[config.mk]
export PLATFORM = ihp-sg13g2
export DESIGN_NAME = program_counter
export DESIGN_NICKNAME = d
export VERILOG_FILES = /design/src/rtl/program_counter.sv
export SDC_FILE = /design/constraint.sdc
export NUM_CORES = 1
export LEC_CHECK = 0
export BUFFER_PORTS_ARGS = -buffer_cell sg13g2_buf_2
export CORE_MARGIN = 22
export CORE_UTILIZATION = 55
export CTS_CLUSTER_SIZE = 5
export DETAILED_ROUTE_END_ITERATION = 16
export PLACE_DENSITY = 0.85
export RECOVER_POWER = 100
export SETUP_SLACK_MARGIN = 0.2
export SLEW_MARGIN = 20
export SYNTH_ARGS = -nofsm -noshare
export SYNTH_HDL_FRONTEND = slang
export SYNTH_SLANG_ARGS = --single-unit
[constraint.sdc]
create_clock -name clk -period 2.4 [get_ports clk]
set_input_delay 0 -clock clk [delete_from_list [all_inputs] [get_ports clk]]
set_output_delay 0 -clock clk [all_outputs]
set_load 0.02 [all_outputs]
[src/rtl/program_counter.sv]
`default_nettype none
// ============================================================================
// program_counter : PC register; increments by PC_INCR or loads jump_addr.
// Optional macro PC_JUMP_ALIGN_EN forces jump targets to word alignment.
// Revision: 1.0
// ============================================================================
module program_counter #(
  parameter int                  PC_WIDTH   = 32,
  parameter logic [PC_WIDTH-1:0] RESET_ADDR = '0,
  parameter int                  PC_INCR    = 4
) (
  input  logic                clk,
  input  logic                rst,
  input  logic                enable,
  input  logic [PC_WIDTH-1:0] jump_addr,
  output logic [PC_WIDTH-1:0] pc_addr
);

  localparam logic [PC_WIDTH-1:0] C_INCR = PC_WIDTH'(PC_INCR);

  logic [PC_WIDTH-1:0] pc_q;
  logic [PC_WIDTH-1:0] pc_d;
  logic [PC_WIDTH-1:0] w_jump_target;

`ifdef PC_JUMP_ALIGN_EN
  assign w_jump_target = {jump_addr[PC_WIDTH-1:2], 2'b00};
`else
  assign w_jump_target = jump_addr;
`endif

  // Increment wraps modulo 2^PC_WIDTH by truncation of the sum.
  always_comb begin
    pc_d = pc_q + C_INCR;
    if (enable) begin
      pc_d = w_jump_target;
    end
  end

  always_ff @(posedge clk or posedge rst) begin
    if (rst) begin
      pc_q <= RESET_ADDR;
    end else begin
      pc_q <= pc_d;
    end
  end

  assign pc_addr = pc_q;

endmodule
`default_nettype wire

[ihp-sg13g2_excerpts/config.mk]
# Some lines of ihp-sg13g2/config.mk
# The design's config.mk overrides what is set with ?=.
export DONT_USE_CELLS += \
sg13g2_lgcp_1 \
sg13g2_sighold \
sg13g2_slgcp_1 \
sg13g2_dfrbp_2
export IO_PLACER_V ?= Metal2
export IO_PLACER_H ?= Metal3
export CORE_MARGIN ?= 17.5
export PLACE_DENSITY ?= 0.65
export MIN_ROUTING_LAYER    ?= Metal2
export MAX_ROUTING_LAYER    ?= Metal5
[ihp-sg13g2_excerpts/tech.lef]
# Some lines of ihp-sg13g2/lef/sg13g2_tech.lef
LAYER Metal2
  TYPE ROUTING ;
  DIRECTION VERTICAL ;
  PITCH 0.48 ;
  WIDTH 0.20 ;
END Metal2
LAYER Metal3
  TYPE ROUTING ;
  DIRECTION HORIZONTAL ;
  PITCH 0.42 ;
  WIDTH 0.20 ;
END Metal3
LAYER Metal4
  TYPE ROUTING ;
  DIRECTION VERTICAL ;
  PITCH 0.48 ;
  WIDTH 0.20 ;
END Metal4
LAYER Metal5
  TYPE ROUTING ;
  DIRECTION HORIZONTAL ;
  PITCH 0.42 ;
  WIDTH 0.20 ;
END Metal5
# Some lines of ihp-sg13g2/lef/sg13g2_stdcell.lef
SITE CoreSite
  CLASS CORE ;
  SIZE 0.48 BY 3.78 ;
END CoreSite
[ihp-sg13g2_excerpts/setRC.tcl]
# Some lines of ihp-sg13g2/setRC.tcl
# kohm/um and pF/um, for estimates until the routed wires are extracted.
set_layer_rc -layer Metal2 -resistance 2.53519E-03 -capacitance 1.69121E-04
set_layer_rc -layer Metal3 -resistance 1.54329E-03 -capacitance 1.82832E-04
set_layer_rc -layer Metal4 -resistance 6.31424E-04 -capacitance 1.66454E-04
set_layer_rc -layer Metal5 -resistance 6.84051E-04 -capacitance 8.57431E-05
set_wire_rc -signal -resistance 2.07259E-03 -capacitance 1.73072E-04
set_wire_rc -clock -resistance 2.48603E-03 -capacitance 1.44812E-04
[ihp-sg13g2_excerpts/cells.lib]
/* Excerpt of the cell library that the flow read, with its values unchanged. It holds, for a
   selection of cell families, the type with the most instances after synthesis of the first run. It
   also covers part of the worst setup path after layout of the first run. Delay tables are given
   for some arcs of that path, cut to the rows and columns near its slews and loads. Where several
   tables fit an arc's edges, the slowest sets its delay; tables that set no delay on this path are
   left out. Further tables are examples, with their first few index points only. Everything else is
   left out. */
/* ihp-sg13g2/lib/sg13g2_stdcell_typ_1p20V_25C.lib */
library (sg13g2_stdcell_typ_1p20V_25C) {
  delay_model : table_lookup;
  capacitive_load_unit (1,pf);
  leakage_power_unit : "1pW";
  time_unit : "1ns";
  voltage_unit : "1V";
  input_threshold_pct_fall : 50;
  input_threshold_pct_rise : 50;
  nom_temperature : 25;
  nom_voltage : 1.2;
  output_threshold_pct_fall : 50;
  output_threshold_pct_rise : 50;
  slew_lower_threshold_pct_fall : 20;
  slew_lower_threshold_pct_rise : 20;
  slew_upper_threshold_pct_fall : 80;
  slew_upper_threshold_pct_rise : 80;
  operating_conditions (sg13g2_stdcell_typ_1p20V_25C) {
    process : 1;
    temperature : 25;
    voltage : 1.2;
  }
  lu_table_template (TIMING_DELAY_7x7ds1) {
    variable_1 : input_net_transition;
    variable_2 : total_output_net_capacitance;
  }
  power_lut_template (passive_POWER_7x1ds1) {
    variable_1 : input_transition_time;
  }
  cell (sg13g2_dfrbpq_1) {
    area : 48.9888;
    cell_leakage_power : 510.516;
    pin (Q) {
      direction : "output";
      function : "IQ";
      timing () {
        related_pin : "CLK";
        timing_sense : non_unate;
        timing_type : rising_edge;
        cell_rise (TIMING_DELAY_7x7ds1) {
          index_1 ("0.0186, 0.0966, 0.174");
          index_2 ("0.001, 0.0234, 0.039");
          values ( \
            "0.156312, 0.221556, 0.264872", \
            "0.193883, 0.259702, 0.303134", \
            "0.219552, 0.28525, 0.328671" \
          );
        }
      }
    }
    pin (CLK) {
      direction : "input";
      capacitance : 0.00276968;
      internal_power () {
        rise_power (passive_POWER_7x1ds1) {
          index_1 ("0.0186, 0.0966, 0.174");
          values ( \
            "0.0110468, 0.0106605, 0.0106869" \
          );
        }
      }
    }
    pin (D) {
      direction : "input";
      capacitance : 0.00141962;
    }
    pin (RESET_B) {
      direction : "input";
      capacitance : 0.00508666;
    }
    ff (IQ,IQN) {
      clear : "RESET_B'";
      clocked_on : "CLK";
      next_state : "D";
    }
  }
  cell (sg13g2_dlygate4sd3_1) {
    area : 16.3296;
    pin (X) {
      direction : "output";
      function : "A";
      timing () {
        related_pin : "A";
        timing_sense : positive_unate;
        timing_type : combinational;
        cell_fall (TIMING_DELAY_7x7ds1) {
          index_1 ("0.0186, 0.0966");
          index_2 ("0.001, 0.0234");
          values ( \
            "0.35893, 0.437052", \
            "0.402075, 0.480173" \
          );
        }
      }
    }
    pin (A) {
      direction : "input";
      capacitance : 0.00150175;
    }
  }
  cell (sg13g2_nand2_1) {
    area : 7.2576;
    cell_leakage_power : 81.2456;
    pin (Y) {
      direction : "output";
      function : "!(A*B)";
    }
    pin (A) {
      direction : "input";
      capacitance : 0.00288593;
    }
    pin (B) {
      direction : "input";
      capacitance : 0.00297812;
    }
  }
  cell (sg13g2_nand4_1) {
    area : 10.8864;
    pin (Y) {
      direction : "output";
      function : "!(A*B*C*D)";
      timing () {
        related_pin : "B";
        timing_sense : negative_unate;
        timing_type : combinational;
        cell_fall (TIMING_DELAY_7x7ds1) {
          index_1 ("0.0186, 0.0966, 0.174");
          index_2 ("0.001, 0.0234");
          values ( \
            "0.0712232, 0.249198", \
            "0.0971045, 0.281225", \
            "0.115536, 0.311595" \
          );
        }
      }
    }
    pin (A) {
      direction : "input";
      capacitance : 0.00287103;
    }
    pin (B) {
      direction : "input";
      capacitance : 0.00301034;
    }
    pin (C) {
      direction : "input";
      capacitance : 0.00302907;
    }
    pin (D) {
      direction : "input";
      capacitance : 0.00299934;
    }
  }
  cell (sg13g2_nor2b_1) {
    area : 9.072;
    cell_leakage_power : 130.258;
    pin (Y) {
      direction : "output";
      function : "!(A+!B_N)";
    }
    pin (A) {
      direction : "input";
      capacitance : 0.00292348;
    }
    pin (B_N) {
      direction : "input";
      capacitance : 0.00226593;
    }
  }
  cell (sg13g2_nor4_1) {
    area : 10.8864;
    pin (Y) {
      direction : "output";
      function : "!(A+B+C+D)";
      timing () {
        related_pin : "A";
        timing_sense : negative_unate;
        timing_type : combinational;
        cell_rise (TIMING_DELAY_7x7ds1) {
          index_1 ("0.174, 0.3294");
          index_2 ("0.001, 0.0234");
          values ( \
            "0.158012, 0.427982", \
            "0.18102, 0.462158" \
          );
        }
      }
    }
    pin (A) {
      direction : "input";
      capacitance : 0.00298675;
    }
    pin (B) {
      direction : "input";
      capacitance : 0.003003;
    }
    pin (C) {
      direction : "input";
      capacitance : 0.00297233;
    }
    pin (D) {
      direction : "input";
      capacitance : 0.00283259;
    }
  }
  cell (sg13g2_o21ai_1) {
    area : 9.072;
    cell_leakage_power : 126.64;
    pin (Y) {
      direction : "output";
      function : "!((A1+A2)*B1)";
      timing () {
        related_pin : "A2";
        timing_sense : negative_unate;
        timing_type : combinational;
        cell_fall (TIMING_DELAY_7x7ds1) {
          index_1 ("0.0966, 0.174, 0.3294");
          index_2 ("0.001, 0.0234");
          values ( \
            "0.0625656, 0.168741", \
            "0.0752713, 0.197652", \
            "0.0903018, 0.244209" \
          );
        }
      }
    }
    pin (A1) {
      direction : "input";
      capacitance : 0.00337155;
    }
    pin (A2) {
      direction : "input";
      capacitance : 0.0033406;
    }
    pin (B1) {
      direction : "input";
      capacitance : 0.00320963;
    }
  }
  cell (sg13g2_or4_1) {
    area : 14.5152;
    cell_leakage_power : 124.109;
    pin (X) {
      direction : "output";
      function : "(A+B+C+D)";
    }
    pin (A) {
      direction : "input";
      capacitance : 0.00258785;
    }
    pin (B) {
      direction : "input";
      capacitance : 0.00249715;
    }
    pin (C) {
      direction : "input";
      capacitance : 0.00246439;
    }
    pin (D) {
      direction : "input";
      capacitance : 0.00238229;
    }
  }
  cell (sg13g2_xnor2_1) {
    area : 14.5152;
    pin (Y) {
      direction : "output";
      function : "!(A^B)";
      timing () {
        related_pin : "B";
        timing_sense : positive_unate;
        timing_type : combinational;
        when : "A";
        cell_rise (TIMING_DELAY_7x7ds1) {
          index_1 ("0.174, 0.3294");
          index_2 ("0.001, 0.0234, 0.039");
          values ( \
            "0.121679, 0.190904, 0.234317", \
            "0.151833, 0.223555, 0.266759" \
          );
        }
      }
    }
    pin (A) {
      direction : "input";
      capacitance : 0.00562179;
    }
    pin (B) {
      direction : "input";
      capacitance : 0.00508831;
    }
  }
}
== Word level (Yosys, flattened, before mapping) ==
Cells that the tools add are included.
Widths: inputs -> output; s select.
Storage, ports and cells
  register bits: 32
  bits in latches: 0
  RAM bits: 0
  memory bits (read-only): 0
  input port bits: 35
  logic and storage cells: 3
  memories kept: 0
Operators by class
  add/sub/neg operators: 1
  $mul: 0
  div/mod/pow operators: 0
  magnitude comparators: 0
  equality and inequality tests: 0
  shift-type cells: 0
  multiplexer cells: 1
  bitwise gates (word level): 0
  reduce and logical (&&, ||, !) cells: 0
Operators by type and width (count)
  $add 32x3->32 const B: 1
  $mux 32: 1

== Logic depth before layout (Yosys ltp) ==
Gate-level depths: netlist of the first run.
  word-level depth: 2
  mapped depth: 6
  gate-level depth less buffers: 4

== Least setup slack after synthesis of the first run ==
Ideal clock, no wire load.
  path kind: register to register
  start: register pc_q[2], in the netlist pc_addr[2]
  end: register pc_q[26], in the netlist pc_addr[26]
  data arrival time: 1.049 ns
  path slack: 1.231 ns
  cell stages (with the launch flop): 7
  buffers on the path: 2
  path through: dfrbpq_1 > nand4_1 > or4_1 > buf_4 > buf_8 > or4_1 > nand3_1
On the way
  word-level cells in the longest chain between the ends: 2
RTL lines
  from (decl): line 21  | logic [PC_WIDTH-1:0] pc_q;
  from (signal assigned): line 43  | pc_q <= pc_d;
  $add 32x3->32: line 33  | pc_d = pc_q + C_INCR;
  $mux 32: line 34  | if (enable) begin
  via pc_d[26]: line 22  | logic [PC_WIDTH-1:0] pc_d;
The timed path passes the listed nets, and every way through them passes these cells.

== Final worst setup path of the first run ==
  start: register pc_q[3], in the netlist pc_addr[3]
  end: register pc_q[14], in the netlist pc_addr[14]
The elaborated chain is that of the path after synthesis.

== Use of the excerpt's cells after synthesis of the first run ==
Instances and area
  nand2_1: count 36, total area 261.3 µm²
  dfrbpq_1: count 32, total area 1567.6 µm²
  o21ai_1: count 29, total area 263.1 µm²
  or4_1: count 15, total area 217.7 µm²
  nor2b_1: count 14, total area 127.0 µm²
  nand4_1: count 12, total area 130.6 µm²
  xnor2_1: count 5, total area 72.6 µm²
  nor4_1: count 1, total area 10.9 µm²
  other types (17): count 75, total area 796.5 µm²
  all cells: count 219, total area 3447.4 µm²

== Worst setup path after layout of the first run, arc by arc ==
With extracted wires. A load is pins plus wire; the timer also models wire resistance, so a delay can differ from the table's value at that load.
Launch
  path kind: register to register
  launch clock arrival: 0.2106 ns
Arcs
  dfrbpq_1: pins CLK to Q, transitions rise to rise, input wire delay 0.0000 ns, slew at the input 0.0364 ns, load 0.0265 pF, cell delay 0.2386 ns
  nand4_1: pins B to Y, transitions rise to fall, input wire delay 0.0006 ns, slew at the input 0.1134 ns, load 0.0145 pF, cell delay 0.2133 ns
  nor4_1: pins A to Y, transitions fall to rise, input wire delay 0.0002 ns, slew at the input 0.1948 ns, load 0.0156 pF, cell delay 0.3376 ns
  xnor2_1: pins B to Y, transitions rise to rise, input wire delay 0.0002 ns, slew at the input 0.3133 ns, load 0.0042 pF, cell delay 0.1589 ns
  o21ai_1: pins A2 to Y, transitions rise to fall, input wire delay 0.0000 ns, slew at the input 0.1117 ns, load 0.0024 pF, cell delay 0.0718 ns
  dlygate4sd3_1: pins A to X, transitions fall to fall, input wire delay 0.0000 ns, slew at the input 0.0455 ns, load 0.0036 pF, cell delay 0.3828 ns
At the end point
  data arrival time: 1.6146 ns
  required time: 2.4931 ns
  path slack: 0.8785 ns

==> impl_metrics.toml, run 1 <==
[sta]
finalMaxSlewViolations = 0
tightestPinTransition_ns = 0.332
tns_ns = 0
hold_viol = 0
drv_fanout = 0
fin_ws_ns = 0.878
fin_skew_ns = 0.00351
rsz0062_at_grt = "no"
period_minus_slack_ns = 1.52
fmax_mhz = 657
maxSlewHeadroom_pct = 86.8
period_share_pct = 63.4
setup_viol_count_final = 0
hold_ws_ns = 0.0627

[synth]
synthTopCellsByArea = "dfrbpq_1 45%, o21ai_1 7.6%, nand2_1 7.6%"
synth.yosys.seq_area_share_pct = 45.5
syn_inst = 219
yosys.area.top_type_share_pct = 45.5
synth.largest_area_cell = "dfrbpq_1"
syn_area_um2 = 3450
synthFlopType = "dfrbpq_1"
synthesis.nets = 254
avgSynthCellArea_um2 = 15.7
yosysUniqueCellTypes = 25
yosysWarnings = 1
ys_seq_elements = 32

[placement]
hpwl_um = 5950
dp.cells = 291
portBuffers = 66
post-place-ws_ns = 0.966
place_congestion = 0.517
place_area_um2 = 4030

[worst_setup_path]
setup.worst_path.start = "pc_addr[3]"
r2r_slack_ns = 0.88
crit_path_end = "pc_addr[14]"
crit_fanout = 6
critical_path_required_ns = 2.49
worstReg2RegEnd = "pc_addr[14]"
path_buf_inv = 1
cpMaxStageDelayCell = "dlygate4sd3_1"
critPathLaunchType = "register"
reg2reg_depth = 5
arrival_ns = 1.61
critPathKind = "register to register"
crit_path_end_kind = "register"
cp.depth = 5
path_cells = "nand4_1 -> nor4_1 -> xnor2_1 -> o21ai_1 -> dlygate4sd3_1"
reg2reg_from = "pc_addr[3]"
cpPeakStageDelay_ns = 0.38
cp_top_family = "simple AND/OR/NAND/NOR gates"

[cts]
cts_sinks = 32
root_buffer = "buf_4"
postCtsSetupBuffers = 0
cts_tree = "built"
clk_latency_ns = 0.21
clock_path_buffers = 2
htreeDepth = 3
cts_buffers = 9
ctsResizeCount = 0
postCtsHoldBufs = 33
clk_pin_slew_ns = 0.04

[layout]
multi_input_area_um2 = 1690
diodes = 0
drive_above_1_share_pct = 12.6
syn_to_final_growth_pct = 34.7
largest_reg_flops = 32
seq_area_um2 = 1570
stdcell_count = 333
fillCellCount = 265
fin_area_um2 = 4640
fin_nets = 370
fin_util_pct = 78.0

[detailed_routing]
firstDrtPassIters = 4
routed_via_density = 5.97
wl_um = 8250
drc_errors = 0
routedWlPerCell_um = 24.8
postRouteAntennaNets = 0
vias = 1987
drt_iter0_drc = 104

[global_routing]
grt_pass1_vias = 1899
grt_max_degree = 9
antenna_found_initial = 0
overflow = 0
grt_pass1_wl_um = 12500
grtUsageTotal_pct = 7.42

[pwr]
ir_drop_mv = 2.16
p_per_area_nw_per_um2 = 275
cellLeakagePower_nw = 115
finalPower_mw = 1.28

[floorplan]
die_y_um = 123
dieWidth_um = 123
core_um2 = 5950
initial_core_util_pct = 57.9
rows = 20
io_pins = 67
tapCellCount = 0
dieArea_um2 = 15200

[min_path]
hold_class = "primary input to register"

[outcome]
status = "finished, final reports clean"

[run]
maxCapViolCount = 0
Yosys cell counts (2+ instances only):
cell type and n:
nand3_1 24, buf_8 2, buf_4 3, nor2_1 6
and4_1 4, nand4_1 12, xnor2_1 5, o21ai_1 29
nand2_1 36, buf_1 10, xor2_1 8, dfrbpq_1 32
inv_1 3, mux2_1 3, and3_1 3, nor2b_1 14
and2_1 3, or4_1 15
placed cells by master (no fill, tap or decap), types with 3 or more instances in the layout:
cell type      netlist  final
nand3_1             24     24
xnor2_1              5      5
and4_1               4      4
buf_2                1     33
o21ai_1             29     29
dlygate4sd3_1        0     33
nor2b_1             14     14
mux2_1               3      3
buf_4                3      9
nand4_1             12     12
buf_1               10     55
inv_1                3      3
nand2_1             36     36
xor2_1               8      8
and3_1               3      3
or4_1               15     15
dfrbpq_1            32     32
nor2_1               6      6
and2_1               3      3
tightest hold or removal path: cells and delay by family:
kind          cells  cell delay (ns)
buf+inv           1             0.11
simple gates      2             0.12
worst min path at each step:
stage                     cells past startpoint     startpoint           to
after CTS                                     3         enable  pc_addr[15]
after detailed placement                      3  jump_addr[13]  pc_addr[13]
after global routing                          3         enable  pc_addr[15]
after global placement                        3   jump_addr[3]   pc_addr[3]
final                                         3         enable  pc_addr[15]
after floorplan                               2  jump_addr[10]  pc_addr[10]
cells by family after synthesis:
group / share of synthesized area, %
muxes: 1.58
xor gates and xnor gates: 5.47
DFF: 45.5
and+or+nand+nor: 33.7
AOI/OAI and AO/OA: 8.26
buffers and inverters: 5.47
cell type report:
type	count	area share, %
Multi-Input combinational cell	168	36.4
Sequential cell	32	33.8
Timing Repair Buffer	121	26.7
Clock buffer	9	2.81
Inverter	3	0.352
metal layers:
layer / routed length (um) / share of wire [%] / global-route usage [%] / vias to the layer above
Metal5: 0 / 0 / 0 / -
Metal4: 365 / 4.4 / 0 / 0
Metal3: 3180 / 39 / 10.0 / 71
Metal1: - / - / - / 1030
Metal2: 4700 / 57 / 21.1 / 886
power by group:
part           internal (mW)  switching [mW]
Clock                  0.137           0.117
Sequential             0.773          0.0405
Combinational          0.103           0.108
Total                   1.01           0.266
(Power assumes the default switching activity.)
==> run 2: changes to the inputs <==
--- a/config.mk
+++ b/config.mk
@@ -7,10 +7,10 @@
 export LEC_CHECK = 0
 export BUFFER_PORTS_ARGS = -buffer_cell sg13g2_buf_2
 export CORE_MARGIN = 22
-export CORE_UTILIZATION = 55
+export CORE_UTILIZATION = 52
 export CTS_CLUSTER_SIZE = 5
 export DETAILED_ROUTE_END_ITERATION = 16
-export PLACE_DENSITY = 0.85
+export PLACE_DENSITY = 0.81
 export RECOVER_POWER = 100
 export SETUP_SLACK_MARGIN = 0.2
 export SLEW_MARGIN = 20
==> constraint.sdc (replaced) <==
create_clock -name clk -period 1.4 [get_ports clk]
set_input_delay 0 -clock clk [delete_from_list [all_inputs] [get_ports clk]]
set_output_delay 0 -clock clk [all_outputs]
set_load 0.02 [all_outputs]
==> run 2 against run 1 <==
Count of clock-buffer cells in the layout is the same. Sequential share of layout area shrank 0.92 points. Clock skew up 0.0012 ns. Critical path type unchanged. Power rose by 74%. Via count up 0.75%. Cell area grew 3.2%. First-iteration DRC count up 38%. Highest routed layer unchanged. Global-route usage up 0.21 points.
==> impl_metrics.toml, run 2 (synthesis gave the netlist of run 1 again) <==
[sta]
maxSlewHeadroom_pct = 90.7
hold_viol = 0
rsz0062_at_grt = "yes"
drv_fanout = 0
hold_ws_ns = 0.0428
tightestPinTransition_ns = 0.234
fmax_mhz = 819
fin_skew_ns = 0.00474
tns_ns = 0
finalMaxSlewViolations = 0
period_minus_slack_ns = 1.22
period_share_pct = 87.2
setup_viol_count_final = 0

[min_path]
min_to = "pc_addr[21]"
hold_start = "enable"
holdPathStages = 3
hold_class = "primary input to register"

[worst_setup_path]
critPathKind = "register to register"
worstReg2RegEnd = "pc_addr[22]"
path_cells = "nand4_1 -> or4_1 -> buf_4 -> buf_4 -> or4_1 -> nand3_1"
cp_top_family = "simple AND/OR/NAND/NOR gates"
cpMaxStageDelayCell = "dfrbpq_1"
critPathLaunchType = "register"
crit_path_end_kind = "register"
setup.worst_path.start = "pc_addr[4]"
path_buf_inv = 2
r2r_slack_ns = 0.18
crit_fanout = 8
reg2reg_depth = 6
reg2reg_from = "pc_addr[4]"
cpPeakStageDelay_ns = 0.24
arrival_ns = 1.33
critical_path_required_ns = 1.50

[layout]
stdcell_count = 345
most-common-layout-cells = "62 x buf_1, 35 x nand2_1, 34 x buf_2"
multi_input_area_um2 = 1710
syn_to_final_growth_pct = 38.9
largest_reg_flops = 32
fillCellCount = 301
drive_above_1_share_pct = 15.7
diodes = 0
seq_area_um2 = 1570
final_common_cell = "buf_1"
fin_nets = 382

[floorplan]
core_um2 = 6440
dieWidth_um = 125
io_pins = 67
die_y_um = 125
dieArea_um2 = 15700
initial_core_util_pct = 53.5
tapCellCount = 0
rows = 21

[detailed_routing]
drt_iter0_drc = 143
wl_um = 8680
firstDrtPassIters = 4
routed_via_density = 5.80
dr_wl_metal4_um = 215
drc_errors = 0
vias = 2002
wl_metal2_um = 5020
routedWlPerCell_um = 25.2
wl_metal3_um = 3450
postRouteAntennaNets = 0

[global_routing]
grtUsageTotal_pct = 7.63
grt_max_degree = 9
overflow = 0
antenna_found_initial = 0
grt_pass1_vias = 1965
grt_pass1_wl_um = 13200

[cts]
root_buffer = "buf_4"
cts_buffers = 9
cts_tree = "built"
htreeDepth = 3
cts_sinks = 32
clock_path_buffers = 2
clk_latency_ns = 0.22
clk_pin_slew_ns = 0.04

[outcome]
status = "finished, final reports clean"

[placement]
dp.cells = 296
hpwl_um = 5900
portBuffers = 66
place_congestion = 0.552

[pwr]
p_per_area_nw_per_um2 = 464
cellLeakagePower_nw = 137
ir_drop_mv = 10.2

[run]
maxCapViolCount = 0
run 2: what timing repair did:
item	in CTS	in global routing
gates cloned	0	0
pin swaps	3	7
hold buffers	32	0
setup buffers	3	5
resized for setup	5	10
hold endpoints to repair	32	0
setup endpoints to repair	15	17
run 2: metal layers:
layer | part of all wire (%) | global-route usage (%)
Metal5 | 0 | 0
Metal4 | 2.5 | 0
Metal3 | 40 | 10.8
Metal2 | 58 | 21.0
run 2: final cells by class:
class                   count  area share [%]
multi-input cells         168            35.6
flip-flops and latches     32            32.8
repair buffers            133            28.4
clock buffers               9            2.73
inverters                   3           0.341
run 2: per-stage QoR:
| step | power (mW) | instance area (um^2) | setup slack [ns] | util (%) |
|---|---|---|---|---|
| 5_1_grt | 2.30 | 4790 | 0.122 | 74.4 |
| 6_report | 2.22 | 4790 | 0.179 | 74.4 |
| 2_1_floorplan | 1.58 | 3450 | 0.231 | - |
| 3_3_place_gp | 1.72 | 4080 | 0.160 | 63.3 |
| 3_5_place_dp | 1.73 | 4080 | 0.103 | 63.3 |
| 4_1_cts | 2.23 | 4770 | 0.188 | 74.1 |
run 2: where the power goes:
part,internal [mW],switching [mW]
logic,0.179,0.196
registers,1.33,0.0676
clock network,0.235,0.216
run 2: worst reg2reg max path, delay by kind of cell, from the launching register on:
kind          cells  stage delay (ns)
simple gates      4             0.67
flops             1             0.24
buf+inv           2             0.20
run 2: how the worst max path moves through the flow:
stage,to,slack (ns),depth (start not counted)
after floorplan,pc_addr[26],0.23,6
after global placement,pc_addr[22],0.16,5
after detailed placement,pc_addr[27],0.10,5
after CTS,pc_addr[22],0.19,5
after global routing,pc_addr[31],0.12,6
final,pc_addr[22],0.18,6
==> run 3: changes to the inputs <==
--- a/config.mk
+++ b/config.mk
@@ -8,7 +8,6 @@
 export BUFFER_PORTS_ARGS = -buffer_cell sg13g2_buf_2
 export CORE_MARGIN = 22
 export CORE_UTILIZATION = 52
-export CTS_CLUSTER_SIZE = 5
 export DETAILED_ROUTE_END_ITERATION = 16
 export PLACE_DENSITY = 0.81
 export RECOVER_POWER = 100
==> constraint.sdc (replaced) <==
create_clock -name clk -period 1.4 [get_ports clk]
set_input_delay 0 -clock clk [delete_from_list [all_inputs] [get_ports clk]]
set_output_delay 0 -clock clk [all_outputs]
set_load 0.005 [all_outputs]
==> run 3 against run 2 <==
Core utilization hardly changed. Cell count stayed put. Clock skew hardly changed. Clock power hardly changed. Critical path type unchanged. Largest cell class unchanged.
==> impl_metrics.toml, run 3 (synthesis gave the netlist of run 1 again) <==
[outcome]
status = "finished, final reports clean"

[sta]
hold_viol = 0
setup_viol_count_final = 0
period_share_pct = 87.6
finalMaxSlewViolations = 0
rsz0062_at_grt = "yes"
tightestPinTransition_ns = 0.234
drv_fanout = 0
tns_ns = 0
fmax_mhz = 815
maxSlewHeadroom_pct = 90.7
fin_skew_ns = 0.00464
period_minus_slack_ns = 1.23

[detailed_routing]
routedWlPerCell_um = 25.2
postRouteAntennaNets = 0
vias = 2019
drt_iter0_drc = 138
wl_um = 8680
drc_errors = 0
firstDrtPassIters = 5
routed_via_density = 5.85

[floorplan]
dieWidth_um = 125
tapCellCount = 0
die_y_um = 125
io_pins = 67
core_um2 = 6440
rows = 21
dieArea_um2 = 15700
initial_core_util_pct = 53.5

[global_routing]
antenna_found_initial = 0
grt_pass1_vias = 1965
grtUsageTotal_pct = 7.63
grt_max_degree = 9
grt_pass1_wl_um = 13200
overflow = 0

[cts]
root_buffer = "buf_4"
clock_path_buffers = 2
cts_tree = "built"
cts_sinks = 32
clk_pin_slew_ns = 0.04
clk_latency_ns = 0.22
htreeDepth = 3
cts_buffers = 9

[worst_setup_path]
critical_path_required_ns = 1.50
crit_path_end = "pc_addr[22]"
worstReg2RegEnd = "pc_addr[22]"
setup.worst_path.start = "pc_addr[3]"
crit_path_end_kind = "register"
reg2reg_depth = 6
arrival_ns = 1.33
critPathLaunchType = "register"
crit_fanout = 8
reg2reg_from = "pc_addr[3]"
critPathKind = "register to register"
r2r_slack_ns = 0.17

[pwr]
p_per_area_nw_per_um2 = 453
combPwrFrac_pct = 15.1
seqPwrFrac_pct = 64.1
p_switching_uw = 431
cellLeakagePower_nw = 136
switching_share_pct = 19.9
ir_drop_mv = 10.1
power_frac_clock_pct = 20.8
p_int_mw = 1.74

[layout]
syn_to_final_growth_pct = 39.0
fillCellCount = 301
drive_above_1_share_pct = 15.9
stdcell_count = 345
largest_reg_flops = 32
most-common-layout-cells = "58 x buf_1, 38 x buf_2, 35 x nand2_1"
diodes = 0
fin_area_um2 = 4790
final_common_cell = "buf_1"
fin_nets = 382

[min_path]
hold_class = "primary input to register"
holdPathStages = 3

[placement]
place_area_um2 = 4080
hpwl_um = 5900
portBuffers = 66
place_congestion = 0.552
dp.cells = 296

[run]
maxCapViolCount = 0
## run 3: area by class of cell
type | instances | area (um^2) | share of cell area (%)
timing repair buffer | 133 | 1370 | 28.6
inverter | 3 | 16.3 | 0.341
sequential | 32 | 1570 | 32.7
clock buffer | 9 | 131 | 2.73
multi-input combinational | 168 | 1710 | 35.6
## run 3: timing repair
| item | 4_1_cts | 5_1_grt |
|---|---|---|
| setup endpoints to repair | 15 | 17 |
| cloned | 0 | 0 |
| pin swaps | 3 | 7 |
| setup buffers | 3 | 5 |
| endpoints found under the hold margin | 32 | 0 |
| hold buffers | 32 | 0 |
| resized for setup | 5 | 10 |
## run 3: per-stage QoR
step / setup WS [ns] / total power, mW / utilization (%) / hold slack, ns
floorplan: 0.294 / 1.53 / - / 0.0994
global placement: 0.160 / 1.67 / 63.3 / 0.166
detailed placement: 0.103 / 1.68 / 63.3 / 0.168
CTS: 0.188 / 2.18 / 74.1 / 0.00162
global route: 0.118 / 2.25 / 74.4 / 0.0622
finish: 0.174 / 2.17 / 74.4 / 0.0433
## run 3: power groups by stage
stage | combinational, mW | clock, mW | sequential [mW]
6_report | 0.328 | 0.451 | 1.39
5_1_grt | 0.360 | 0.491 | 1.40
4_1_cts | 0.338 | 0.449 | 1.39
3_5_place_dp | 0.283 | 0 | 1.40
3_3_place_gp | 0.277 | 0 | 1.40
2_1_floorplan | 0.132 | 0 | 1.39
## run 3: critical path, stage by stage, from the launching register on
cell and delay, ns:
dfrbpq_1 0.25, nand4_1 0.17, or4_1 0.24, buf_4 0.10, buf_4 0.10, or4_1 0.20, nand3_1 0.05
## run 3: worst min path at each step
stage	end	slack, ns	start
finish	pc_addr[21]	0.04	enable
CTS	pc_addr[21]	0.002	enable
floorplan	pc_addr[10]	0.1	jump_addr[10]
detailed placement	pc_addr[7]	0.17	jump_addr[7]
global route	pc_addr[21]	0.06	enable
global placement	pc_addr[2]	0.17	jump_addr[2]
## run 3: metal layers
| metal | vias up | wire (um) | global-route usage (%) |
|---|---|---|---|
| Metal1 | 1061 | - | - |
| Metal2 | 915 | 5010 | 21.0 |
| Metal3 | 43 | 3440 | 10.8 |
| Metal4 | 0 | 229 | 0 |
| Metal5 | - | 0 | 0 |
